`config.mk`:
```
export PLATFORM = ihp-sg13g2
export DESIGN_NAME = npu_conv_act_rd_seq
export DESIGN_NICKNAME = d
export VERILOG_FILES = /design/src/rtl/npu_pkg.sv /design/src/rtl/npu_sync_fifo.sv /design/src/rtl/npu_conv_act_rd_seq.sv
export SDC_FILE = /design/constraint.sdc
export NUM_CORES = 1
export LEC_CHECK = 0
export BUFFER_PORTS_ARGS = -buffer_cell sg13g2_buf_4
export CORE_UTILIZATION = 30
export CTS_CLUSTER_DIAMETER = 60
export DETAILED_ROUTE_END_ITERATION = 12
export GPL_TIMING_DRIVEN = 0
export HOLD_SLACK_MARGIN = 0.1
export MAX_ROUTING_LAYER = Metal4
export SYNTH_ARGS = -nofsm -noshare
export SYNTH_HDL_FRONTEND = slang
export SYNTH_SLANG_ARGS = --single-unit
export TNS_END_PERCENT = 50
```
`constraint.sdc`:
```
create_clock -name clk -period 3.8 [get_ports clk]
set_clock_uncertainty 0.1 [all_clocks]
set_input_delay 0.76 -clock clk [delete_from_list [all_inputs] [get_ports clk]]
set_output_delay 0.76 -clock clk [all_outputs]
set_load 0.02 [all_outputs]
```
`src/rtl/npu_pkg.sv`:
```
// Shared NPU definitions: memory/data widths, the read-sequencer state encoding
// and the convolution kernel footprint.
package npu_pkg;

  localparam int ADDR_W      = 14;
  localparam int DATA_W      = 16;
  localparam int KERNEL_TAPS = 9;

  typedef enum logic [1:0] {
    IDLE,
    SETUP,
    ISSUE,
    DRAIN
  } seq_state_e;

endpackage

```
`src/rtl/npu_sync_fifo.sv`:
```
// Synchronous FIFO with occupancy count; same-cycle push/pop keeps order and count.
module npu_sync_fifo #(
  parameter int WIDTH = 17,
  parameter int DEPTH = 4,
  localparam int PTR_W = $clog2(DEPTH),
  localparam int CNT_W = PTR_W + 1
) (
  input  logic             clk,
  input  logic             resetn,
  input  logic             push,
  input  logic [WIDTH-1:0] push_data,
  input  logic             pop,
  output logic [WIDTH-1:0] head,
  output logic [CNT_W-1:0] count,
  output logic             empty
);

  logic [WIDTH-1:0] mem [DEPTH];
  logic [PTR_W-1:0] wr_ptr, rd_ptr;
  logic             full, do_push, do_pop;

  assign empty   = (count == '0);
  assign full    = (count == CNT_W'(DEPTH));
  assign do_pop  = pop && !empty;
  assign do_push = push && (!full || do_pop);
  assign head    = mem[rd_ptr];

  // Pointers wrap naturally because DEPTH is a power of two.
  always_ff @(posedge clk or negedge resetn) begin
    if (!resetn) begin
      wr_ptr <= '0;
      rd_ptr <= '0;
      count  <= '0;
    end else begin
      if (do_push) wr_ptr <= wr_ptr + PTR_W'(1);
      if (do_pop)  rd_ptr <= rd_ptr + PTR_W'(1);
      count <= count + CNT_W'(do_push) - CNT_W'(do_pop);
    end
  end

  always_ff @(posedge clk) begin
    if (do_push) mem[wr_ptr] <= push_data;
  end

endmodule

```
`src/rtl/npu_conv_act_rd_seq.sv`:
```
// Activation/RGB read sequencer: walks the C x 3 x 3 window of one output pixel,
// issues reads (or pad bypasses) and streams realigned data through a credit-limited FIFO.
module npu_conv_act_rd_seq
  import npu_pkg::*;
#(
  parameter int ADDR_W     = npu_pkg::ADDR_W,
  parameter int DATA_W     = npu_pkg::DATA_W,
  parameter int RD_LAT     = 2,
  parameter int FIFO_DEPTH = 4
) (
  input  logic              clk,
  input  logic              resetn,
  input  logic              start,
  input  logic              cfg_src_rgb,
  input  logic [ADDR_W-1:0] cfg_base_addr,
  input  logic [7:0]        cfg_in_w,
  input  logic [7:0]        cfg_in_h,
  input  logic [6:0]        cfg_num_ch,
  input  logic [7:0]        cfg_out_row,
  input  logic [7:0]        cfg_out_col,
  output logic              busy,
  output logic              done,
  output logic              hw_act_mem_rd,
  output logic              hw_rgb_mem_rd,
  output logic              hw_act_mem_rd_bypass,
  output logic [ADDR_W-1:0] npu_act_mem_rd_addr,
  input  logic [DATA_W-1:0] npu_muxed_rgb_act_mem_rd_data,
  output logic [DATA_W-1:0] win_data,
  output logic              win_valid,
  input  logic              win_ready,
  output logic              win_last
);

  localparam int CNT_W = $clog2(FIFO_DEPTH) + 1;

  seq_state_e state, state_nxt;
  logic issue, latch_cfg, setup_ld, done_nxt;

  logic              src_rgb_q;
  logic [ADDR_W-1:0] base_q;
  logic [7:0]        in_w_q, in_h_q, row_q, col_q;
  logic [6:0]        num_ch_q;

  logic [ADDR_W-1:0] plane, ch_row0, row_ptr;
  logic [6:0]        ch;
  logic [1:0]        ky, kx;
  logic [3:0]        tap;
  logic signed [9:0] x_pos, y_pos;
  logic              pad, last_elem;

  logic [RD_LAT:0]   vld_p, pad_p, last_p;
  logic [7:0]        in_flight, credit_used;
  logic              push, pop, fifo_empty;
  logic [DATA_W:0]   push_data, head;
  logic [CNT_W-1:0]  fifo_count;

  assign x_pos = $signed({2'b00, col_q}) + $signed({8'b0, kx}) - 10'sd1;
  assign y_pos = $signed({2'b00, row_q}) + $signed({8'b0, ky}) - 10'sd1;
  assign pad   = (x_pos < 10'sd0) || (x_pos >= $signed({2'b00, in_w_q})) ||
                 (y_pos < 10'sd0) || (y_pos >= $signed({2'b00, in_h_q}));
  assign last_elem = (ch == num_ch_q - 7'd1) && (tap == 4'(KERNEL_TAPS - 1));

  // Credits: elements still in the read pipe plus FIFO occupancy, minus the slot freed this cycle.
  always_comb begin
    in_flight = '0;
    for (int i = 0; i <= RD_LAT; i++) in_flight = in_flight + 8'(vld_p[i]);
  end
  assign credit_used = in_flight + 8'(fifo_count) - 8'(pop);

  always_comb begin
    state_nxt = state;
    issue     = 1'b0;
    latch_cfg = 1'b0;
    setup_ld  = 1'b0;
    done_nxt  = 1'b0;
    case (state)
      IDLE: if (start) begin
        latch_cfg = 1'b1;
        if (cfg_num_ch == 7'd0) done_nxt = 1'b1;
        else                    state_nxt = SETUP;
      end
      SETUP: begin
        setup_ld  = 1'b1;
        state_nxt = ISSUE;
      end
      ISSUE: if (credit_used < 8'(FIFO_DEPTH)) begin
        issue = 1'b1;
        if (last_elem) state_nxt = DRAIN;
      end
      DRAIN: if (in_flight == 8'd0 &&
                 (fifo_count == '0 || (fifo_count == CNT_W'(1) && pop))) begin
        done_nxt  = 1'b1;
        state_nxt = IDLE;
      end
      default: state_nxt = IDLE;
    endcase
  end

  always_ff @(posedge clk or negedge resetn) begin
    if (!resetn) begin
      state <= IDLE;
      done  <= 1'b0;
    end else begin
      state <= state_nxt;
      done  <= done_nxt;
    end
  end

  assign busy = (state != IDLE);

  always_ff @(posedge clk) begin
    if (latch_cfg) begin
      src_rgb_q <= cfg_src_rgb;
      base_q    <= cfg_base_addr;
      in_w_q    <= cfg_in_w;
      in_h_q    <= cfg_in_h;
      num_ch_q  <= cfg_num_ch;
      row_q     <= cfg_out_row;
      col_q     <= cfg_out_col;
    end
  end

  // Window walk: the only multiplies happen once in SETUP, then pointers advance by adds.
  always_ff @(posedge clk) begin
    if (setup_ld) begin
      plane   <= ADDR_W'(16'(in_w_q) * 16'(in_h_q));
      ch_row0 <= base_q + ADDR_W'(16'(row_q) * 16'(in_w_q)) - ADDR_W'(in_w_q);
      row_ptr <= base_q + ADDR_W'(16'(row_q) * 16'(in_w_q)) - ADDR_W'(in_w_q);
      ch      <= '0;
      ky      <= '0;
      kx      <= '0;
      tap     <= '0;
    end else if (issue) begin
      tap <= (tap == 4'(KERNEL_TAPS - 1)) ? 4'd0 : tap + 4'd1;
      if (kx == 2'd2) begin
        kx <= 2'd0;
        if (ky == 2'd2) begin
          ky      <= 2'd0;
          ch      <= ch + 7'd1;
          ch_row0 <= ch_row0 + plane;
          row_ptr <= ch_row0 + plane;
        end else begin
          ky      <= ky + 2'd1;
          row_ptr <= row_ptr + ADDR_W'(in_w_q);
        end
      end else begin
        kx <= kx + 2'd1;
      end
    end
  end

  // Stage p0: registered strobes and address.
  always_ff @(posedge clk or negedge resetn) begin
    if (!resetn) begin
      hw_act_mem_rd        <= 1'b0;
      hw_rgb_mem_rd        <= 1'b0;
      hw_act_mem_rd_bypass <= 1'b0;
      npu_act_mem_rd_addr  <= '0;
    end else begin
      hw_act_mem_rd        <= issue && !pad && !src_rgb_q;
      hw_rgb_mem_rd        <= issue && !pad && src_rgb_q;
      hw_act_mem_rd_bypass <= issue && pad;
      if (issue) npu_act_mem_rd_addr <= pad ? '0 : row_ptr + ADDR_W'(x_pos[8:0]);
    end
  end

  // Stages p0..p(RD_LAT): element tags travel with the read until its data lands.
  always_ff @(posedge clk or negedge resetn) begin
    if (!resetn) vld_p <= '0;
    else         vld_p <= {vld_p[RD_LAT-1:0], issue};
  end

  always_ff @(posedge clk) begin
    pad_p  <= {pad_p[RD_LAT-1:0], pad};
    last_p <= {last_p[RD_LAT-1:0], last_elem};
  end

  assign push      = vld_p[RD_LAT];
  assign push_data = {last_p[RD_LAT], pad_p[RD_LAT] ? '0 : npu_muxed_rgb_act_mem_rd_data};
  assign pop       = win_valid && win_ready;

  npu_sync_fifo #(
    .WIDTH (DATA_W + 1),
    .DEPTH (FIFO_DEPTH)
  ) u_fifo (
    .clk       (clk),
    .resetn    (resetn),
    .push      (push),
    .push_data (push_data),
    .pop       (pop),
    .head      (head),
    .count     (fifo_count),
    .empty     (fifo_empty)
  );

  assign win_valid = !fifo_empty;
  assign win_data  = win_valid ? head[DATA_W-1:0] : '0;
  assign win_last  = win_valid && head[DATA_W];

endmodule

```
Yosys cells after proc, flatten, opt, wreduce, memory -nomap -nowiden. Memories as Yosys holds them, arrays and structs flattened. Index checks and enable logic that the tools add are counted.

Flip-flop bits (word level): 147. Memory bits (writable): 68. Input port bits: 74. Output and inout port bits: 37. Memories kept: 1.

Memory list: u_fifo.mem (depth 4, width 17, read ports 1, clocked after Yosys merged registers in 0, write ports 1, line npu_sync_fifo.sv:18) `logic [WIDTH-1:0] mem [DEPTH];`.

Add/sub/neg operators: 22. $mul: 2. Order comparisons: 5. Equality and inequality tests: 14. Mux-type cells: 31. Reductions and logical operators: 33.

Operators with widths (number): 14-bit two-way mux (9); 16-bit two-way mux (2); 14-bit adder (2); 8-bit by 8-bit multiplier with 14-bit output (2); 10-bit by 9-bit >= comparator with 1-bit output (2); 10-bit by 1-bit less-than comparator with 1-bit output (second input constant) (2); 9-bit by 1-bit subtractor with 10-bit output (second input constant) (2); 8-bit by 2-bit adder with 9-bit output (2); 14-bit by 8-bit adder with 14-bit output (1); 14-bit by 9-bit adder with 14-bit output (1); 2-bit two-way mux (7); 14-bit by 8-bit subtractor with 14-bit output (1); 1-bit logical AND (11); 1-bit two-way mux (10); 2-bit != test (second input constant) (5); 2-bit by 1-bit adder with 2-bit output (second input constant) (4); 2-bit equality test (second input constant) (4); 8-bit zero test (1); 8-bit by 3-bit less-than comparator with 1-bit output (second input constant) (1); 2-bit case mux with 4 select lines (1); 2-bit nonzero test (4); 7-bit by 1-bit adder with 7-bit output (second input constant) (1); 7-bit equality test (1); 7-bit zero test (1); 21 further kinds (30).

Longest topological paths before layout. Gate-level depths: netlist (run 1).

Depth in word-level cells: 9. Mapped depth: 25. Mapped depth without buffers: 17.

Modules after synthesis. From an unflattened synthesis (run 1), not the netlist that was laid out.

Cells, all modules: 2274. Area total of the unflattened synthesis: 32369.0 um2.

Modules (own cells, without submodules): npu_conv_act_rd_seq (times used 1, cells an instance 2062, area each 26089.3 um2); npu_sync_fifo (times used 1, cells an instance 212, area each 6279.6 um2).

Worst setup path after synthesis (run 1). Ideal clock, no wire load.

Path type: reg2reg. Start: register row_q[1]. End: register row_ptr[11]. Arrival time: 2.721 ns. Slack: 0.854 ns. Stages on the path, launching flop included: 23. Clock period less this slack: 2.946 ns. Path through: dfrbpq_1 -> buf_16 -> nand2_1 -> xnor2_1 -> mux2_1 -> buf_1 -> and2_1 -> xnor2_1 -> xnor2_1 -> a221oi_1 -> or3_1 -> buf_1 -> xnor2_1 -> o21ai_1 -> a221oi_1 -> buf_8 -> o21ai_1 -> and3_2 -> buf_2 -> nand3_1 -> a21o_2 -> xnor2_1 -> a21oi_1.

Longest elaborated chain between the ends: 4.

Ends and longest elaborated chain: start: declaration (line npu_conv_act_rd_seq.sv:41) `logic [7:0] in_w_q, in_h_q, row_q, col_q;`; start signal: assignment (line npu_conv_act_rd_seq.sv:118) `row_q <= cfg_out_row;`; 8-bit by 8-bit multiplier with 14-bit output (line npu_conv_act_rd_seq.sv:128) `row_ptr <= base_q + ADDR_W'(16'(row_q) * 16'(in_w_q)) - ADDR_W'(in_w_q);`; 14-bit adder (line npu_conv_act_rd_seq.sv:128); 14-bit by 8-bit subtractor with 14-bit output (line npu_conv_act_rd_seq.sv:128); 14-bit two-way mux (line npu_conv_act_rd_seq.sv:125) `if (setup_ld) begin`; end signal: assignment (line npu_conv_act_rd_seq.sv:128); end signal: assignment (line npu_conv_act_rd_seq.sv:141) `row_ptr <= ch_row0 + plane;`; end signal: assignment (line npu_conv_act_rd_seq.sv:144) `row_ptr <= row_ptr + ADDR_W'(in_w_q);`; end: declaration (line npu_conv_act_rd_seq.sv:44) `logic [ADDR_W-1:0] plane, ch_row0, row_ptr;`.

No other way between the ends. A chain may end at the register's enable or synchronous reset.

Final worst setup path (run 1).
Start: register row_q[0]. End: register npu_act_mem_rd_addr[3].

Longest elaborated chain between the ends: 6. Elaborated cells between the ends (all ways): 7. Those cells by class: 2 x add/sub; 2 x order compare; 1 x mux; 2 x reduce/logical.

Ends and longest elaborated chain: 8-bit by 2-bit adder with 9-bit output * (line npu_conv_act_rd_seq.sv:58) `assign y_pos = $signed({2'b00, row_q}) + $signed({8'b0, ky}) - 10'sd1;`; 9-bit by 1-bit subtractor with 10-bit output * (line npu_conv_act_rd_seq.sv:58); 10-bit by 1-bit less-than comparator with 1-bit output (line npu_conv_act_rd_seq.sv:60) `(y_pos < 10'sd0) || (y_pos >= $signed({2'b00, in_h_q}));`; 1-bit logical OR (line npu_conv_act_rd_seq.sv:59) `assign pad = (x_pos < 10'sd0) || (x_pos >= $signed({2'b00, in_w_q})) ||`; 1-bit logical OR * (line npu_conv_act_rd_seq.sv:60); named net pad (line npu_conv_act_rd_seq.sv:49) `logic pad, last_elem;`; 14-bit two-way mux * (line npu_conv_act_rd_seq.sv:163) `if (issue) npu_act_mem_rd_addr <= pad ? '0 : row_ptr + ADDR_W'(x_pos[8:0]);`; end signal: assignment (line npu_conv_act_rd_seq.sv:163); end: declaration (line npu_conv_act_rd_seq.sv:26) `output logic [ADDR_W-1:0] npu_act_mem_rd_addr,`.

The timed path passes the listed nets; every way through them passes the cells marked *.

==> out/results.txt, run 1 <==
Run status: complete, no violations
GRT Util Overall: 10.4%
Most common cell on crit path: buf_2
ANT cells: 0
Fraction of layout cells with a size suffix above 1: 9.56%
Reg2reg start: row_q[0]
Syn. warnings: 1
Congestion Overflow GR: 0
Rel. slew slack: 82.5%
Max-fanout violation count: 0
Die W: 361 microns
WL/cell: 26.8 microns
Die outline height: 361 microns
Clock Latency Late Sink: 280 ps
I/O pin cnt: 111
Critical path's slowest cell: o21ai_1
Crit end category: register
WHS Endpoint: vld_p[2]
GP Congestion: 0.637
Vias in the first global route: 16,800
Worst hold slack: 109 ps
Core Area: 105,000 sq um
Full die area: 131,000 sq um
DR WL Metal3: 35.7 mm
# setup viols final: 0
Metal4 routed WL: 2.94 mm
Crit-path max FO: 8
Initial Utilization: 30.5%
Post-layout nets: 2,913
Hpwl dp: 62.1 mm
Residual DRC count: 0
Final Hold Vio Count: 0
DR pass1 iterations: 5
# Taps: 0
Most common cell after layout, fill and taps aside: buf_1
Fin crit share: 95.6%
Fin. max-slew vios: 0
Syn avg cell area: 13.6 sq um
Clock Pin Slew Worst Setup and Hold Paths: 30 ps
Via count: 16,900
Worst hold path type: register to register
Fmax: 0.275 GHz
Wire length of the first global-routing pass: 116 mm
Clk buf depth: 3
Cells after Synth: 2,355
Mapped Area: 32,000 sq um
FF-to-FF path depth: 26
Distinct cells, synth: 37
Synthesized flop and latch total: 215
Req. time, crit path: 3860 ps
Worst reg2reg endpoint: npu_act_mem_rd_addr[3]
Fillers: 6,740
WHS Path Cells: 0
Num CTS Buffers: 43
Max Cap Viol: 0
Antenna violations before repair: 0
CP Class: register to register
Post-layout min period: 3630 ps
Critical Path Source Type: register
WL Metal2: 38.0 mm
Post-synthesis sequential area ratio: 33.0%
Largest net degree at the start of global routing: 9
Reg2Reg Setup Slack: 170 ps
WL final: 76.7 mm
Min-delay src: vld_p[1]
Drt via density: 5.93
Root buf cell: buf_16
First DRT Iteration DRCs: 1,014
TritonCTS clock tree: done
CP max stage delay: 250 ps
Num rows: 85
Clk sinks: 215
Slew @ Worst Pin: 438 ps
Most frequent cells in the layout: buf_1 (319), nand2_1 (315), o21ai_1 (295), xnor2_1 (217), dfrbpq_1 (215)
Area grow syn2layout: 20.9%
Final ANT Viol Nets: 0
Port-buffer cells: 109
H-tree levels: 3
Crit path DAT: 3690 ps
[synthesized netlist by cell type]
library cell,count,share of area (%)
a21o_1,43,1.7
a21o_2,1,0.045
a21oi_1,115,3.3
a21oi_2,4,0.18
a221oi_1,34,1.5
a22oi_1,61,2.1
and2_1,55,1.6
and3_1,8,0.32
and3_2,1,0.040
and4_1,2,0.091
buf_1,218,5.0
buf_16,1,0.14
buf_2,35,0.99
buf_4,9,0.41
buf_8,2,0.15
dfrbpq_1,215,33
inv_1,75,1.3
mux2_1,70,4.0
mux4_1,17,2.0
nand2_1,317,7.2
nand2b_1,59,1.7
nand2b_2,1,0.045
nand3_1,68,1.9
nand3b_1,10,0.40
nand4_1,18,0.61
nor2_1,153,3.5
nor2b_1,54,1.5
nor3_1,55,1.6
nor3_2,1,0.051
nor4_1,14,0.48
o21ai_1,295,8.4
or2_1,33,0.94
or3_1,11,0.44
or4_1,3,0.14
tiehi,1,0.023
xnor2_1,217,9.9
xor2_1,79,3.6
[state kept, by name, indices dropped and copies added, names as in the netlist, 4 cells and up]
name and cells:
col_q 8, npu_act_mem_rd_addr 14, num_ch_q 7, ch 7
row_ptr 14, row_q 8, u_fifo.mem 68, ch_row0 14
base_q 14, in_w_q 8, plane 14, in_h_q 8
tap 4
[metrics by stage]
| step | utilization, % | setup slack, ps | std cells | area (sq um) | TNS (ps) |
|---|---|---|---|---|---|
| 3_3_place_gp | 33.3 | 186 | 2648 | 34900 | 0 |
| 5_1_grt | 36.9 | -24.9 | 2857 | 38700 | -41.5 |
| 3_5_place_dp | 34.1 | -581 | 2768 | 35800 | -7840 |
| 6_report | 36.9 | 168 | 2857 | 38700 | 0 |
| 4_1_cts | 36.7 | 4.40 | 2836 | 38400 | 0 |
| 2_1_floorplan | - | 854 | 2539 | 33300 | 0 |
[layer usage]
layer / vias up / share of wire [%] / global-route usage (%)
Metal3: 449 / 47 / 12.7
Metal2: 7640 / 50 / 17.7
Metal5: - / 0 / -
Metal4: 0 / 3.8 / 0.0774
Metal1: 8855 / - / -
[worst max-delay path by stage]
stage,start,to
after floorplan,row_q[1],row_ptr[11]
after global placement,in_w_q[2],ch_row0[9]
after detailed placement,in_w_q[2],ch_row0[9]
after CTS,in_w_q[4],plane[13]
after global routing,row_q[1],ch_row0[11]
final,row_q[0],npu_act_mem_rd_addr[3]
[what timing repair did]
action	CTS	global route
endpoints found under the setup margin	25	32
hold buffers	4	0
setup buffers	1	21
pin swaps	3	19
gates resized for setup	17	39
hold endpoints to repair	4	0
[critical path: cells and delay by family, from the launching register on]
family                 cells  cell delay [ps]
DFF                        1              180
muxes                      1              170
AOI/OAI and AO/OA          9             1220
buffers and inverters     12             1440
and+or+nand+nor            4              430
[kinds of logic after synthesis]
kind of cell              after synthesis  share of synthesized area [%]
buffers and inverters                 340                           7.92
and+or+nand+nor                       863                           22.5
other                                   1                         0.0227
AOI/OAI and AO/OA                     553                           17.2
DFF                                   215                           33.0
muxes                                  87                           6.00
xor gates and xnor gates              296                           13.4
[area by class of cell]
| type | count | area [sq um] | area share, % |
|---|---|---|---|
| Tie cell | 185 | 1340 | 3.47 |
| Inverter | 75 | 408 | 1.06 |
| Sequential cell | 215 | 10500 | 27.2 |
| Timing Repair Buffer | 255 | 2800 | 7.23 |
| Buffer | 265 | 2140 | 5.53 |
| Clock buffer | 56 | 2450 | 6.35 |
| Clock inverter | 7 | 63.5 | 0.164 |
| Multi-Input combinational cell | 1799 | 18900 | 49.0 |
Power of run 1 is not shown: default switching activity piles up to over one toggle a cycle in this logic, so the estimate is an artifact.
==> run 2, diff against run 1 <==
- CORE_MARGIN: unset -> 20
==> run 2 against run 1 <==
  * Global-route usage down 0.20 points
  * Via count fell by 0.59%
  * Final area fell by 0.19%
  * Cell count barely moved
  * Critical path type unchanged
  * Flip-flop and latch count did not move
  * Highest routed layer unchanged
  * Setup slack improved by 5.4 ps
  * Register-to-register slack hardly changed
  * Wire length is 0.23% lower
  * Die area up 2.8%
  * Hold slack worse by 6.4 ps
==> out/results.txt, run 2 (synthesized netlist as in run 1, its figures left out) <==
Crit end category: register (unchanged)
WL final: 76.5 mm (was 76.7 mm)
Most common cell after layout, fill and taps aside: buf_1 (unchanged)
Final Hold Vio Count: 0 (unchanged)
Congestion Overflow GR: 0 (unchanged)
Initial Utilization: 30.5% (unchanged)
DR pass1 iterations: 5 (unchanged)
Fin crit share: 95.4% (was 95.6%)
Die W: 366 microns (was 361 microns)
Clk sinks: 215 (unchanged)
Critical Path Source Type: register (unchanged)
Fin. max-slew vios: 0 (unchanged)
Vias in the first global route: 16,800 (about the same)
Drt via density: 5.89 (was 5.93)
WHS Endpoint: last_p[2] (was vld_p[2])
Reg2reg start: in_w_q[5] (was row_q[0])
GRT Util Overall: 10.2% (was 10.4%)
Run status: complete, no violations (unchanged)
Via count: 16,800 (was 16,900)
First DRT Iteration DRCs: 835 (was 1,014)
Min-delay src: last_p[1] (was vld_p[1])
Num rows: 85 (unchanged)
Num CTS Buffers: 44 (was 43)
Clock Pin Slew Worst Setup and Hold Paths: 20 ps (was 30 ps)
Rel. slew slack: 81.4% (was 82.5%)
WL/cell: 26.8 microns (about the same)
Max-fanout violation count: 0 (unchanged)
Reg2Reg Setup Slack: 170 ps (about the same)
Fmax: 0.276 GHz (was 0.275 GHz)
I/O pin cnt: 111 (unchanged)
ANT cells: 0 (unchanged)
Clock Latency Late Sink: 280 ps (about the same)
Area of the multi-input gates: 18,900 sq um (about the same)
Area grow syn2layout: 20.7% (was 20.9%)
H-tree levels: 3 (unchanged)
Port-buffer cells: 109 (unchanged)
Sequential Area: 10,500 sq um (unchanged)
Worst hold slack: 102 ps (was 109 ps)
Final ANT Viol Nets: 0 (unchanged)
Util after Layout: 36.8% (was 36.9%)
CP Class: register to register (unchanged)
Fin area: 38,600 sq um (was 38,700 sq um)
Most frequent cells in the layout: buf_1 (320), nand2_1 (314), o21ai_1 (295), xnor2_1 (217), dfrbpq_1 (215) (was buf_1 (319), nand2_1 (315), o21ai_1 (295), xnor2_1 (217), dfrbpq_1 (215))
Worst reg2reg endpoint: ch_row0[9] (was npu_act_mem_rd_addr[3])
Residual DRC count: 0 (unchanged)
Crit-path max FO: 8 (unchanged)
Max Cap Viol: 0 (unchanged)
Biggest register: u_fifo.mem (unchanged)
Clk buf depth: 3 (unchanged)
Instance area at placement: 35,800 sq um (unchanged)
Req. time, crit path: 3850 ps (was 3860 ps)
WHS Path Cells: 0 (unchanged)
Full die area: 134,000 sq um (was 131,000 sq um)
Antenna violations before repair: 0 (unchanged)
# Taps: 0 (unchanged)
Post-layout min period: 3630 ps (about the same)
Wire length of the first global-routing pass: 115 mm (was 116 mm)
# setup viols final: 0 (unchanged)
CP Launch Point: in_w_q[5] (was row_q[0])
Hpwl dp: 62.1 mm (about the same)
Worst hold path type: register to register (unchanged)
Largest net degree at the start of global routing: 9 (unchanged)
Crit path DAT: 3670 ps (was 3690 ps)
Core Area: 105,000 sq um (unchanged)
Fraction of layout cells with a size suffix above 1: 9.41% (was 9.56%)
Die outline height: 366 microns (was 361 microns)
TritonCTS clock tree: done (unchanged)
Slew @ Worst Pin: 467 ps (was 438 ps)
Root buf cell: buf_16 (unchanged)
Fillers: 6,776 (was 6,740)
Number of flip-flops in the largest register: 68 (unchanged)
GP Congestion: 0.620 (was 0.637)
Post-layout nets: 2,912 (was 2,913)
FF-to-FF path depth: 21 (was 26)
## run 2: metrics by stage
stage / worst slack [ps] / std cells / setup TNS [ps]
after detailed placement: -560 / 2768 / -6550
after global placement: 139 / 2648 / 0
after floorplan: 854 / 2539 / 0
after CTS: 18.3 / 2838 / 0
final: 173 / 2859 / 0
after global routing: -13.7 / 2859 / -22.4
## run 2: how the worst max path moves through the flow
stage,end,slack [ps]
floorplan,row_ptr[11],850
global placement,ch_row0[9],140
detailed placement,ch_row0[9],-560
CTS,ch_row0[9],20
global route,ch_row0[9],-10
finish,ch_row0[9],170
## run 2: final cells by class
| cell class | count | share of cell area, % |
|---|---|---|
| inverters | 75 | 1.06 |
| tie cells | 185 | 3.48 |
| plain buffers | 264 | 5.53 |
| flip-flops and latches | 215 | 27.3 |
| clock buffers | 53 | 6.17 |
| repair buffers | 254 | 7.18 |
| clock inverters | 14 | 0.254 |
| multi-input cells | 1799 | 49.0 |
## run 2: worst max-delay path, stage by stage, from the launching register on
cell      delay [ps]
dfrbpq_1         170
buf_1            100
buf_2            130
buf_1            220
nand2_1          110
xnor2_1          120
xnor2_1          170
xor2_1           240
xnor2_1          140
xnor2_1          150
xor2_1           210
xnor2_1          140
xnor2_1          190
nand3_1          110
a221oi_1         220
buf_8            130
o21ai_1           70
or2_1            120
a221oi_1         190
xor2_1           270
nand2_2          120
o21ai_1           50
## run 2: layer usage
layer	vias up	track usage (%)	wire, microns
Metal1	8866	-	-
Metal4	0	0.450	3670
Metal3	456	12.5	35500
Metal5	-	-	0
Metal2	7522	17.0	37300
## run 2: timing repair
item                       CTS  global route
setup endpoints to repair   24            34
hold buffers                 3             0
setup buffers                0            22
hold endpoints to repair     3             0
gates resized for setup     14            37
pin swaps                    2            17
Power of run 2 is left out for the same reason.
==> run 3, diff against run 2 <==
- ABC_CLOCK_PERIOD_IN_PS: unset -> 3800
- CELL_PAD_IN_SITES_DETAIL_PLACEMENT: unset -> 1
- CELL_PAD_IN_SITES_GLOBAL_PLACEMENT: unset -> 1
- PLACE_DENSITY_LB_ADDON: unset -> 0.1
==> run 3 against run 2 <==
  * Sequential share of layout area down 0.88 points
  * Highest routed layer unchanged
  * Die area unchanged
  * First-iteration DRC count up 3.7%
  * Fmax up 0.24%
  * Register-to-register slack about the same
  * Cell count up 2.2%
  * Core utilization up 1.2 points
==> out/results.txt, run 3 (synthesized netlist as in run 1, its figures left out) <==
Num CTS Buffers: 51 (was 44)
Most common cell on crit path: buf_2 (was xnor2_1)
Critical Path Source Type: register (unchanged)
Initial Utilization: 30.5% (unchanged)
Crit-path max FO: 8 (unchanged)
Sequential Area: 10,500 sq um (about the same)
Via count: 17,400 (was 16,800)
Num rows: 85 (unchanged)
Final Hold Vio Count: 0 (unchanged)
# setup viols final: 0 (unchanged)
RSZ-0062 raised after global routing: yes
WL Metal2: 48.9 mm (was 37.3 mm)
GP Congestion: 0.593 (was 0.620)
Wire length of the first global-routing pass: 136 mm (was 115 mm)
Antenna violations before repair: 0 (unchanged)
Die outline height: 366 microns (unchanged)
WL/cell: 32.1 microns (was 26.8 microns)
Clk buf depth: 3 (unchanged)
Core Area: 105,000 sq um (unchanged)
# Taps: 0 (unchanged)
Biggest register: u_fifo.mem (unchanged)
TritonCTS clock tree: done (unchanged)
Fraction of layout cells with a size suffix above 1: 10.9% (was 9.41%)
WL final: 93.8 mm (was 76.5 mm)
CP Class: register to register (unchanged)
GRT Util Overall: 12.3% (was 10.2%)
Area of the multi-input gates: 19,000 sq um (was 18,900 sq um)
Residual DRC count: 0 (unchanged)
Rel. slew slack: 80.4% (was 81.4%)
Hpwl dp: 76.4 mm (was 62.1 mm)
Crit path DAT: 3670 ps (about the same)
CP max stage delay: 220 ps (was 270 ps)
Run status: complete, no violations (unchanged)
H-tree levels: 3 (unchanged)
Most common cell after layout, fill and taps aside: buf_1 (unchanged)
Req. time, crit path: 3850 ps (about the same)
Port-buffer cells: 109 (unchanged)
Final ANT Viol Nets: 0 (unchanged)
I/O pin cnt: 111 (unchanged)
ANT cells: 0 (unchanged)
Fillers: 7,600 (was 6,776)
Vias in the first global route: 18,200 (was 16,800)
Max Cap Viol: 0 (unchanged)
Largest net degree at the start of global routing: 9 (unchanged)
Clk sinks: 215 (unchanged)
Metal4 routed WL: 3.03 mm (was 3.67 mm)
Congestion Overflow GR: 0 (unchanged)
Fin. max-slew vios: 0 (unchanged)
Final setup margin: 182 ps (was 173 ps)
Die W: 366 microns (unchanged)
Critical path's slowest cell: dfrbpq_1 (was xor2_1)
Pre-CTS setup slack: -942 ps (was -560 ps)
Crit end category: register (unchanged)
Clock Pin Slew Worst Setup and Hold Paths: 20 ps (about the same)
Clock Latency Late Sink: 290 ps (was 280 ps)
Worst hold path type: register to register (unchanged)
Full die area: 134,000 sq um (unchanged)
Top sig layer: Metal4 (unchanged)
Most frequent cells in the layout: buf_1 (340), nand2_1 (311), o21ai_1 (295), xnor2_1 (217), dfrbpq_1 (214) (was buf_1 (320), nand2_1 (314), o21ai_1 (295), xnor2_1 (217), dfrbpq_1 (215))
Drt via density: 5.96 (was 5.89)
Area grow syn2layout: 24.7% (was 20.7%)
Fmax: 0.276 GHz (about the same)
DR WL Metal3: 42.0 mm (was 35.5 mm)
DR pass1 iterations: 4 (was 5)
Root buf cell: buf_16 (unchanged)
Post-layout min period: 3620 ps (was 3630 ps)
Number of flip-flops in the largest register: 68 (unchanged)
Max-fanout violation count: 0 (unchanged)
Post-layout nets: 2,960 (was 2,912)
Slew @ Worst Pin: 492 ps (was 467 ps)
First DRT Iteration DRCs: 866 (was 835)
Fin crit share: 95.2% (was 95.4%)
## run 3: changes by cell type in the layout (fill, tap and decap cells not counted), moves of 3 or more
| cell | change |
|---|---|
| buf_1 | +20 |
| buf_8 | +16 |
| buf_4 | +13 |
| buf_16 | +11 |
| nor3_1 | -4 |
| nor3_2 | +4 |
| buf_2 | -3 |
| inv_4 | +3 |
| nand2_1 | -3 |
| nand2_2 | +3 |
## run 3: stage by stage
step	instance area (sq um)	hold slack, ps	setup TNS, ps	utilization, %	instances
3_3_place_gp	34900	85.7	-246	33.3	2648
6_report	39900	96.6	0	38.1	2921
3_5_place_dp	35800	85.6	-16200	34.1	2768
5_1_grt	39900	103	-169	38.1	2921
2_1_floorplan	33300	83.6	0	-	2539
4_1_cts	39200	100	-13.3	37.5	2876
## run 3: final timing paths
kind                       slack (ps)                endpoint      start  cells after the start
setup / recovery                  180             row_ptr[11]   row_q[1]                     29
hold / removal                    100               last_p[2]  last_p[1]                      0
setup reg to reg                  180             row_ptr[11]   row_q[1]                     29
hold reg to reg                   100               last_p[2]  last_p[1]                      0
max in group asynchronous        2310                vld_p[1]     resetn                      4
min in group asynchronous         780  npu_act_mem_rd_addr[8]     resetn                      2
## run 3: cell type report
cell class	count	share of cell area [%]
Inverter	75	1.03
Tie cell	185	3.37
Sequential cell	215	26.4
Clock buffer	69	7.52
Timing Repair Buffer	297	8.30
Buffer	262	5.42
Multi-Input combinational cell	1799	47.6
Clock inverter	19	0.382
## run 3: per-layer routing
metal | track usage (%) | vias up
Metal5 | - | -
Metal4 | 0.419 | 0
Metal3 | 14.5 | 278
Metal2 | 21.5 | 8146
Metal1 | - | 8975
## run 3: repair_timing
action,CTS,global route
endpoints found under the hold margin,3,0
endpoints found under the setup margin,36,32
setup buffers,17,48
hold buffers,3,0
gates resized for setup,44,63
pin swaps,11,31
## run 3: critical path: cells and delay by family, from the launching register on
family	cells	cell delay (ps)
simple gates	4	430
xor+xnor	1	100
compound gates	11	1220
flops	1	220
buf+inv	13	1390
Power of run 3 is left out for the same reason.
